===== src/rtl/ifetch_unit_if.sv =====
// rtl/ifetch_unit_if.sv - instruction memory and IF/ID handshake bundle for ifetch_unit
interface ifetch_unit_if #(
    parameter int XLEN = 32,
    parameter int ILEN = 32
);
    logic            imem_req;
    logic [XLEN-1:0] imem_addr;
    logic            imem_gnt;
    logic            imem_rvalid;
    logic [ILEN-1:0] imem_rdata;

    logic            instr_valid;
    logic            instr_ready;
    logic [ILEN-1:0] instr;
    logic [XLEN-1:0] instr_pc;

    modport master (
        output imem_req,
        output imem_addr,
        input  imem_gnt,
        input  imem_rvalid,
        input  imem_rdata,
        output instr_valid,
        input  instr_ready,
        output instr,
        output instr_pc
    );

    modport slave (
        input  imem_req,
        input  imem_addr,
        output imem_gnt,
        output imem_rvalid,
        output imem_rdata,
        input  instr_valid,
        output instr_ready,
        input  instr,
        input  instr_pc
    );
endinterface


===== src/rtl/ifetch_unit.sv =====
// rtl/ifetch_unit.sv - single-outstanding instruction fetch sequencer between PC register and imem
module ifetch_unit #(
    parameter int XLEN = 32,
    parameter int ILEN = 32
) (
    input  logic            clk,
    input  logic            reset,
    input  logic [XLEN-1:0] pc_i,
    output logic            pc_en_o,
    input  logic            flush_i,
    ifetch_unit_if.master   bus
);

    typedef enum logic [2:0] {
        S_IDLE = 3'd0,
        S_REQ  = 3'd1,
        S_WAIT = 3'd2,
        S_HOLD = 3'd3,
        S_DROP = 3'd4
    } state_e;

    state_e          state_q, state_d;
    logic [XLEN-1:0] addr_q, addr_d;
    logic [XLEN-1:0] instr_pc_q, instr_pc_d;
    logic [ILEN-1:0] instr_q, instr_d;
    logic            instr_valid_q, instr_valid_d;

    logic            req_accept;
    logic            resp_take;

    // A grant only counts as a real fetch when no redirect lands in the same cycle.
    assign req_accept = (state_q == S_REQ) && bus.imem_gnt && !flush_i;
    assign resp_take  = (state_q == S_WAIT) && bus.imem_rvalid && !flush_i;

    always_ff @(posedge clk or posedge reset) begin
        if (reset) begin
            state_q <= S_IDLE;
        end else begin
            state_q <= state_d;
        end
    end

    always_comb begin
        state_d = state_q;
        case (state_q)
            S_IDLE: state_d = S_REQ;
            S_REQ: begin
                if (bus.imem_gnt) begin
                    state_d = flush_i ? S_DROP : S_WAIT;
                end
            end
            S_WAIT: begin
                if (bus.imem_rvalid) begin
                    state_d = flush_i ? S_REQ : S_HOLD;
                end else if (flush_i) begin
                    state_d = S_DROP;
                end
            end
            S_HOLD: begin
                if (bus.instr_ready || flush_i) begin
                    state_d = S_REQ;
                end
            end
            S_DROP: begin
                if (bus.imem_rvalid) begin
                    state_d = S_REQ;
                end
            end
            default: state_d = S_IDLE;
        endcase
    end

    always_comb begin
        bus.imem_req  = 1'b0;
        bus.imem_addr = '0;
        pc_en_o       = 1'b0;
        if (state_q == S_REQ) begin
            bus.imem_req  = 1'b1;
            bus.imem_addr = pc_i;
            pc_en_o       = req_accept;
        end
    end

    always_comb begin
        addr_d        = addr_q;
        instr_d       = instr_q;
        instr_pc_d    = instr_pc_q;
        instr_valid_d = instr_valid_q;
        if (req_accept) begin
            addr_d = pc_i;
        end
        if (resp_take) begin
            instr_d       = bus.imem_rdata;
            instr_pc_d    = addr_q;
            instr_valid_d = 1'b1;
        end
        // Flush wins over acceptance; either one retires the held word.
        if ((state_q == S_HOLD) && (bus.instr_ready || flush_i)) begin
            instr_valid_d = 1'b0;
        end
    end

    always_ff @(posedge clk or posedge reset) begin
        if (reset) begin
            addr_q        <= '0;
            instr_q       <= '0;
            instr_pc_q    <= '0;
            instr_valid_q <= 1'b0;
        end else begin
            addr_q        <= addr_d;
            instr_q       <= instr_d;
            instr_pc_q    <= instr_pc_d;
            instr_valid_q <= instr_valid_d;
        end
    end

    assign bus.instr_valid = instr_valid_q;
    assign bus.instr       = instr_q;
    assign bus.instr_pc    = instr_pc_q;

endmodule


===== src/flat_wrapper.sv =====
// flat-port wrapper written by rule: the top's interface ports become plain ports
module ifetch_unit_flat 
#(
    parameter int XLEN = 32,
    parameter int ILEN = 32
)
  (clk, reset, pc_i, pc_en_o, flush_i, bus_imem_req, bus_imem_addr, bus_imem_gnt, bus_imem_rvalid, bus_imem_rdata, bus_instr_valid, bus_instr_ready, bus_instr, bus_instr_pc);
  ifetch_unit_if #(.XLEN(XLEN), .ILEN(ILEN)) bus_i ();
  input  logic clk;
  input  logic reset;
  input  logic [XLEN-1:0] pc_i;
  output logic pc_en_o;
  input  logic flush_i;
  output wire logic [$bits(bus_i.imem_req)-1:0] bus_imem_req;
  output wire logic [$bits(bus_i.imem_addr)-1:0] bus_imem_addr;
  input wire logic [$bits(bus_i.imem_gnt)-1:0] bus_imem_gnt;
  input wire logic [$bits(bus_i.imem_rvalid)-1:0] bus_imem_rvalid;
  input wire logic [$bits(bus_i.imem_rdata)-1:0] bus_imem_rdata;
  output wire logic [$bits(bus_i.instr_valid)-1:0] bus_instr_valid;
  input wire logic [$bits(bus_i.instr_ready)-1:0] bus_instr_ready;
  output wire logic [$bits(bus_i.instr)-1:0] bus_instr;
  output wire logic [$bits(bus_i.instr_pc)-1:0] bus_instr_pc;
  assign bus_imem_req = bus_i.imem_req;
  assign bus_imem_addr = bus_i.imem_addr;
  assign bus_i.imem_gnt = bus_imem_gnt;
  assign bus_i.imem_rvalid = bus_imem_rvalid;
  assign bus_i.imem_rdata = bus_imem_rdata;
  assign bus_instr_valid = bus_i.instr_valid;
  assign bus_i.instr_ready = bus_instr_ready;
  assign bus_instr = bus_i.instr;
  assign bus_instr_pc = bus_i.instr_pc;
  ifetch_unit #(.XLEN(XLEN), .ILEN(ILEN)) u_core (.clk(clk), .reset(reset), .pc_i(pc_i), .pc_en_o(pc_en_o), .flush_i(flush_i), .bus(bus_i));
endmodule

===== config.mk =====
export PLATFORM = asap7
export DESIGN_NAME = ifetch_unit_flat
export DESIGN_NICKNAME = d
export VERILOG_FILES = /design/src/rtl/ifetch_unit_if.sv /design/src/rtl/ifetch_unit.sv /design/src/flat_wrapper.sv
export SDC_FILE = /design/constraint.sdc
export NUM_CORES = 1
export LEC_CHECK = 0
export BUFFER_PORTS_ARGS = -buffer_cell BUFx2_ASAP7_75t_R
export CORE_UTILIZATION = 34
export CORNER = TC
export DETAILED_ROUTE_END_ITERATION = 10
export SLEW_MARGIN = 10
export SYNTH_ARGS = -nofsm -noshare
export SYNTH_HDL_FRONTEND = slang
export SYNTH_SLANG_ARGS = --single-unit

===== constraint.sdc =====
# times in ps, capacitances in fF
create_clock -name clk -period 420 [get_ports clk]
set_clock_uncertainty 15 [all_clocks]
set_input_delay 21 -clock clk [delete_from_list [all_inputs] [get_ports clk]]
set_output_delay 21 -clock clk [all_outputs]
set_load 10 [all_outputs]

==> impl_metrics.toml, run 1 <==
[worst_setup_path]
startpoint_type = "register"
max_stage_delay_ps = 79
cp_max_fo = 33
reg2reg_to = "u_core.bus.instr_pc[28]$_DFFE_PP0P_"
r2r-start = "u_core.state_q[1]$_DFFE_PP0P_"
crit_path_end_kind = "output pin"
reg2reg_depth = 4
required_ps = 384
worstPathArrival_ps = 338
r2r_setup_slack_ps = 53
cp_cell_sequence = "INVx1 -> AND3x1 -> BUFx3 -> AND2x2 -> BUFx2"
slowest_stage = "DFFASRHQNx1"
crit_type = "register to output pin"

[power]
p_per_area_mw_per_mm2 = 17850
power_leakage_uw = 0.07079
ir_worst_vdd_mv = 3.551

[synthesis]
synth_cell_type_count = 21
synth_comb_area_leader = "simple AND/OR/NAND/NOR gates"
seq_area_frac_synth_pct = 56.98
synth_area_um2 = 66.53
synth_simple_gate_area_share_pct = 18.43
synth_area_leaders = "DFFASRHQNx1, OA21x2, NAND2x1"
synth_top_cell_by_area = "DFFASRHQNx1"
synth_top_cell_area_share_pct = 56.98
synthCells = 439
synth_xor_area_share_pct = 0
ys_seq_elements = 100
yosys.area_share.adder_pct = 0
syn_area_per_cell_um2 = 0.1515
synth_compound_area_share_pct = 16.11
yosysWarningCount = 1

[die]
pin_count = 169
die_y_um = 15.99
die_w_um = 15.99
core_area_um2 = 191.8
initial_core_util_pct = 34.68
dieArea_um2 = 255.6
placementRows = 51

[timing]
tightest_slew_ps = 288.0
setup_viol = 0
fin_crit_sh_pct = 89.00
slew_viol_final = 0
fmax_ghz = 2.675
timing.slew.headroom_pct = 10.00
fin_crit_ps = 373.8
hold_violations = 0
fin_setup_tns_ps = 0
setup_ws_ps = 46.21
grt_setup_unrepaired = "false"

[placement]
hpwlAfterDp_um = 1003
dpl_cell_area_um2 = 84.49
place_ws_ps = 102.0
numPortBuffers = 168
place_congestion = 0.5536

[global_routing]
grt_overflow_total = 0
grt_pass1_vias = 5002
grt_first_pass_wirelength_um = 2403
gr-usage-all-layers_pct = 7.140
grt_max_degree = 97

[route]
postRouteAntennaNets = 0
vias = 5356
avgViaCountPerCell = 5.465
m3_length_um = 686
drt_iter0_drc = 56
drcViolationCount = 0
dr.max_layer_used = "M5"
wl_per_cell_um = 1.557
dr.pass1.iters = 4
wirelength_um = 1526
m4_length_um = 149
wl_m2_um = 625

[hold_path]
holdPathEnd = "u_core.state_q[1]$_DFFE_PP0P_"
hold-path-cell-count = 5
min_from = "flush_i"
hold_class = "input port to register"

[cts]
cts_buffers = 9
clockRootBuffer = "BUFx4"
clock_sinks = 100
cts_max_level = 3
clkLatencyLatePin_ps = 64
cts_buffer_depth = 2
postCtsSetupBuffers = 0
clk_pin_slew_ps = 27
cts_tree = "done"

[job]
drv_cap = 0

[final_layout]
finalNetCount = 944
area_delta_synth_final_pct = 48.39
fin_area_um2 = 98.72
n_antenna_cell = 0
drive_gt1_share_pct = 60.48

[status]
outcome = "completed"
layout by cell type, fill, tap and decap left out:
cell type,n
BUFx2,344
BUFx3,3
NAND2x1,66
AND5x2,1
BUFx6f,2
AND3x1,1
OR2x2,32
INVx1,70
INVx4,1
BUFx4,9
DFFASRHQNx1,100
AOI22x1,1
OR5x1,2
TIEHIx1,100
INVx3,4
OA21x2,97
AND2x2,32
OR3x1,2
OR4x1,1
BUFx10,1
AO21x1,3
OA211x2,2
AOI211x1,1
INVx2,2
BUFx8,1
stage by stage:
stage                     hold WS [ps]  power, uW  util (%)  instances
after global placement           27.41       1552     44.04        790
after floorplan                  1.504       1371         -        538
final                            7.107       1762     51.46        980
after CTS                       -26.31       1768     51.00        968
after global routing            0.3410       1817     51.46        980
after detailed placement         28.61       1558     44.04        790
worst max-delay path, delay by kind of cell, from the launching register on:
family,cells,cell delay [ps]
buffers and inverters,3,116
flip-flops,1,79
AND/OR/NAND/NOR,2,66
sequential cells by signal, indices dropped and copies added, names as in the netlist:
register                count
u_core.bus.instr_pc        32
u_core.addr_q              32
u_core.state_q              3
u_core.bus.instr           32
u_core.bus.instr_valid      1
routing by layer:
metal  vias to the layer above  GRT usage (%)
M5                           0          2.433
M6                           0              0
M2                        2870          16.28
M7                           -              0
M1                        2113              -
M3                         294          13.24
M4                          79          3.327
power breakdown:
group          switching, uW  leakage (uW)  internal, uW
registers               70.4        0.0178           482
clock network           88.9       0.00171          53.1
logic                    697        0.0512           371
worst max path at each step:
stage	slack (ps)	cells after the start	start	endpoint
2_1_floorplan	119	1	reset	u_core.addr_q[0]$_DFFE_PP0P_
3_3_place_gp	109	5	u_core.state_q[1]$_DFFE_PP0P_	u_core.addr_q[23]$_DFFE_PP0P_
3_5_place_dp	102	5	u_core.state_q[1]$_DFFE_PP0P_	u_core.addr_q[22]$_DFFE_PP0P_
4_1_cts	46	5	u_core.state_q[0]$_DFFE_PP0P_	bus_imem_addr[17]
5_1_grt	30	5	u_core.state_q[0]$_DFFE_PP0P_	bus_imem_addr[30]
6_report	46	5	u_core.state_q[0]$_DFFE_PP0P_	bus_imem_addr[17]
kinds of logic (layout without fill, tap and decap cells):
group | count (synthesis) | in the layout
AO/OA/AOI/OAI | 104 | 104
buffers and inverters | 97 | 437
flip-flops | 100 | 100
other | 1 | 100
AND/OR/NAND/NOR | 137 | 137
timing repair:
action | CTS | global route
hold buffers | 163 | 12
endpoints found under the hold margin | 120 | 7
resized for setup | 0 | 0
area by class of cell:
type                            count  area (um2)
Clock buffer                       11       1.166
Clock inverter                      4      0.3062
Fill cell                        1014       93.12
Inverter                           73       3.251
Multi-Input combinational cell    241       22.98
Sequential cell                   100       37.91
Tap cell                          102       2.974
Tie cell                          100       4.374
Timing Repair Buffer              349       25.76
Yosys cell counts, drive strengths merged:
cell type and n:
AND5 1, OR3 2, AND3 1, DFFASRHQN 100
TIEHI 1, OA21 97, AOI211 1, OA211 2
AOI22 1, OR4 1, OR2 32, BUF 24
OR5 2, AND2 32, NAND2 66, INV 73
AO21 3
No activity file was read; power rests on OpenSTA's default activity.
==> inputs of run 2 (changes only) <==
Settings changed: CORE_UTILIZATION 34 to 35.
==> run 2 against run 1 <==
Compared with the run above: largest cell class unchanged; register-to-register slack improved by 33 ps; total power rose by 2.1%; global-route usage rose by 0.24 points; maximum frequency fell by 5.5%; clock-buffer cell count rose by 4; first-iteration DRC count rose by 79%; worst setup slack got worse by 22 ps; critical path depth did not move; non-clock buffer count fell by 1; sequential cell count did not move.
==> impl_metrics.toml, run 2 (synthesis results as in run 1) <==
[final_layout]
final_cell_mix = "BUFx2, DFFASRHQNx1, TIEHIx1"
fin_area_um2 = 99.22
post-route-util_pct = 53.58
layout_commonest_cell = "BUFx2"
n_antenna_cell = 0
drive_gt1_share_pct = 60.48
area_delta_synth_final_pct = 49.13
fillers = 973
finalNetCount = 943
instances_no_fill = 978

[global_routing]
grt_pass1_vias = 5115
grt_first_pass_wirelength_um = 2394
gr-usage-all-layers_pct = 7.383
grt_overflow_total = 0
grt_max_degree = 66

[power]
intPower_uw = 943.1
pwr-share-comb_pct = 59.4
pwr-share-clk_pct = 10.0
ir_worst_vdd_mv = 3.373
p_per_area_mw_per_mm2 = 18120
swShare_pct = 47.55
power_leakage_uw = 0.07191
power_frac_seq_pct = 30.6
p_switching_uw = 855.1

[worst_setup_path]
reg2reg_depth = 6
r2r-start = "u_core.state_q[1]$_DFFE_PP0P_"
worstPathArrival_ps = 359
required_ps = 384
critPathLaunch = "u_core.state_q[1]$_DFFE_PP0P_"
crit_type = "register to output pin"
cp_max_fo = 65
crit_path_end_kind = "output pin"
startpoint_type = "register"
crit_end = "pc_en_o"
reg2reg_to = "u_core.addr_q[14]$_DFFE_PP0P_"
r2r_setup_slack_ps = 86

[cts]
clockRootBuffer = "BUFx4"
cts_tree = "done"
postCtsSetupBuffers = 0
clk_pin_slew_ps = 30
cts_buffer_depth = 2
clock_sinks = 100
cts_max_level = 3
cts_buffers = 9
clkLatencyLatePin_ps = 65

[route]
drt_iter0_drc = 100
wl_per_cell_um = 1.535
m4_length_um = 150
vias = 5351
m3_length_um = 692
postRouteAntennaNets = 0
dr.max_layer_used = "M5"
avgViaCountPerCell = 5.471
wl_m2_um = 576
dr.pass1.iters = 3
wirelength_um = 1501
drcViolationCount = 0

[timing]
timing.slew.headroom_pct = 40.25
grt_setup_unrepaired = "false"
slew_viol_final = 0
fin_crit_sh_pct = 94.15
fmax_ghz = 2.529
setup_viol = 0
fin_setup_tns_ps = 0
fin_crit_ps = 395.4
tightest_slew_ps = 191.2
hold_violations = 0

[placement]
dp.cells = 789
hpwlAfterDp_um = 1005
dpl_cell_area_um2 = 84.52
numPortBuffers = 168
place_congestion = 0.5578

[job]
drv_cap = 0

[die]
die_y_um = 15.79
die_w_um = 15.79
pin_count = 169
placementRows = 50
initial_core_util_pct = 35.93
dieArea_um2 = 249.2
core_area_um2 = 185.2

[status]
outcome = "completed"

[hold_path]
hold_class = "input port to register"
run 2: routing by layer:
layer | up-vias | track usage (%)
M1 | 2112 | -
M2 | 2852 | 16.30
M3 | 306 | 14.26
M4 | 81 | 2.751
M5 | 0 | 3.123
M6 | 0 | 0
M7 | - | 0
run 2: final cells by class:
| cell class | count | area, um2 | share of cell area, % |
|---|---|---|---|
| Sequential cell | 100 | 37.91 | 38.21 |
| Tap cell | 100 | 2.916 | 2.939 |
| Tie cell | 100 | 4.374 | 4.409 |
| Multi-Input combinational cell | 241 | 22.98 | 23.16 |
| Clock inverter | 1 | 0.07290 | 0.07348 |
| Timing Repair Buffer | 348 | 25.70 | 25.91 |
| Inverter | 73 | 3.251 | 3.277 |
| Clock buffer | 15 | 2.012 | 2.028 |
run 2: power by group through the flow:
stage                     registers (uW)  logic (uW)  clock network, uW
after floorplan                      553         818                  0
after global placement               559         992                  0
after detailed placement             560         996                  0
after CTS                            551        1070                185
after global routing                 559        1100                192
final                                550        1070                180
run 2: worst min-delay path by stage:
stage	start	endpoint	slack, ps	cells past startpoint
floorplan	flush_i	u_core.state_q[1]$_DFFE_PP0P_	2	1
global route	bus_imem_rdata[15]	u_core.bus.instr[15]$_DFFE_PP0P_	1	5
detailed placement	flush_i	u_core.state_q[1]$_DFFE_PP0P_	31	2
finish	bus_imem_rdata[15]	u_core.bus.instr[15]$_DFFE_PP0P_	7	5
CTS	bus_imem_rdata[4]	u_core.bus.instr[4]$_DFFE_PP0P_	-27	3
global placement	flush_i	u_core.state_q[1]$_DFFE_PP0P_	28	2
run 2: repair_timing:
action / CTS / global route
hold buffers: 163 / 10
gates resized for setup: 0 / 0
endpoints found under the hold margin: 119 / 7
run 2: stage by stage:
step / setup slack [ps] / hold WS (ps) / total power, uW
finish: 24.59 / 6.705 / 1798
global placement: 123.7 / 27.87 / 1551
detailed placement: 117.6 / 30.57 / 1556
CTS: 41.32 / -26.75 / 1804
floorplan: 118.7 / 1.504 / 1371
global route: 19.51 / 1.028 / 1853
run 2: critical path, stage by stage (launching register included):
cell and delay (ps):
DFFASRHQNx1 80, INVx2 25, OR5x1 52, BUFx6f 33, INVx1 25, BUFx2 43
==> inputs of run 3 (changes only) <==
Settings changed: CTS_BUF_LIST set to BUFx2_ASAP7_75t_R.
==> run 3 against run 2 <==
Compared with the run above: cell area grew 4.1%; critical path depth is the same; combinational power is essentially flat; core utilization grew 2.2 points; sequential cell count is the same; cell count grew 7.1%; register-to-register slack lost 19 ps; non-clock buffer count grew 69.
==> impl_metrics.toml, run 3 (synthesis results as in run 1) <==
[status]
outcome = "completed"

[cts]
clockRootBuffer = "BUFx2"
clkLatencyLatePin_ps = 69
clk_pin_slew_ps = 46
cts_max_level = 3
clock_sinks = 100
cts_buffers = 9
cts_tree = "done"
cts_buffer_depth = 2

[worst_setup_path]
cp_max_fo = 65
critPathLaunch = "u_core.state_q[1]$_DFFE_PP0P_"
r2r_setup_slack_ps = 67
reg2reg_to = "u_core.addr_q[26]$_DFFE_PP0P_"
crit_end = "pc_en_o"
worstPathArrival_ps = 367
slowest_stage = "DFFASRHQNx1"
crit_path_end_kind = "output pin"
cp_cell_sequence = "INVx2 -> OR5x1 -> BUFx6f -> INVx1 -> BUFx2"
required_ps = 384
crit_type = "register to output pin"
reg2reg_depth = 6
r2r-start = "u_core.state_q[1]$_DFFE_PP0P_"
startpoint_type = "register"
max_stage_delay_ps = 85

[timing]
fin_crit_sh_pct = 95.98
fin_crit_ps = 403.1
hold_violations = 0
slew_viol_final = 0
setup_viol = 0
timing.slew.headroom_pct = 45.68
tightest_slew_ps = 173.8
fmax_ghz = 2.481
fin_setup_tns_ps = 0
grt_setup_unrepaired = "false"

[die]
initial_core_util_pct = 35.93
die_w_um = 15.79
pin_count = 169
core_area_um2 = 185.2
placementRows = 50
dieArea_um2 = 249.2
die_y_um = 15.79

[power]
ir_worst_vdd_mv = 4.155
p_per_area_mw_per_mm2 = 16920
power_leakage_uw = 0.07711

[final_layout]
instances_no_fill = 1047
n_antenna_cell = 0
final_cell_mix = "BUFx2, DFFASRHQNx1, TIEHIx1"
fin_area_um2 = 103.3
fillers = 960
drive_gt1_share_pct = 63.36
finalNetCount = 1012
area_delta_synth_final_pct = 55.20
post-route-util_pct = 55.76
layout_commonest_cell = "BUFx2"

[job]
drv_cap = 0

[route]
drt_iter0_drc = 103
postRouteAntennaNets = 0
vias = 5687
drcViolationCount = 0
wirelength_um = 1616
wl_per_cell_um = 1.543
dr.pass1.iters = 2
avgViaCountPerCell = 5.432

[hold_path]
hold_class = "input port to async pin"

[placement]
place_congestion = 0.5578
hpwlAfterDp_um = 1005
dpl_cell_area_um2 = 84.52
dp.cells = 789
numPortBuffers = 168

[global_routing]
grt_first_pass_wirelength_um = 2413
grt_pass1_vias = 5198
grt_max_degree = 66
gr-usage-all-layers_pct = 7.456
grt_overflow_total = 0
==> run 3: how the worst min path moves through the flow <==
| stage | from | end | slack (ps) | depth (start not counted) |
|---|---|---|---|---|
| 6_report | reset | u_core.bus.instr_pc[25]$_DFFE_PP0P_ | 5 | 5 |
| 2_1_floorplan | flush_i | u_core.state_q[1]$_DFFE_PP0P_ | 2 | 1 |
| 3_5_place_dp | flush_i | u_core.state_q[1]$_DFFE_PP0P_ | 31 | 2 |
| 3_3_place_gp | flush_i | u_core.state_q[1]$_DFFE_PP0P_ | 28 | 2 |
| 5_1_grt | reset | u_core.bus.instr_pc[25]$_DFFE_PP0P_ | 1 | 5 |
| 4_1_cts | bus_imem_rdata[7] | u_core.bus.instr[7]$_DFFE_PP0P_ | -38 | 3 |
==> run 3: where the power goes <==
part	internal (uW)	total [uW]	switching, uW
Combinational	378	1080	704
Clock	28.0	116	88.4
Sequential	480	548	68.8
==> run 3: through the flow <==
step	hold WS, ps	total power, uW	setup WS, ps
after floorplan	1.504	1371	118.7
final	5.472	1747	16.87
after global placement	27.87	1551	123.7
after CTS	-37.57	1738	30.68
after detailed placement	30.57	1556	117.6
after global routing	1.233	1799	7.315
==> run 3: final cells by class <==
type,count,area (um2),share of cell area (%)
tie cells,100,4.374,4.236
well taps,100,2.916,2.824
clock buffers,10,0.7290,0.7060
flip-flops and latches,100,37.91,36.71
repair buffers,417,30.73,29.77
inverters,73,3.251,3.149
clock inverters,6,0.3645,0.3530
multi-input cells,241,22.98,22.25
==> run 3: critical path, delay by kind of cell, from the launching register on <==
| kind | cells | cell delay (ps) |
|---|---|---|
| flops | 1 | 85 |
| simple gates | 1 | 53 |
| buf+inv | 4 | 125 |
==> run 3: timing repair <==
action,4_1_cts,5_1_grt
setup buffers,0,0
resized for setup,0,0
endpoints found under the hold margin,119,48
hold buffers,164,78
==> run 3: layer usage <==
layer  up-vias  routed length, um  share of wire, %  track usage [%]
M1        2250                  -                 -                -
M2        3025                620                38            16.18
M3         331                775                48            14.69
M4          81                140               8.7            2.783
M5           0                 79               4.9            3.073
M6           0                  0                 0                0
M7           -                  0                 0                0
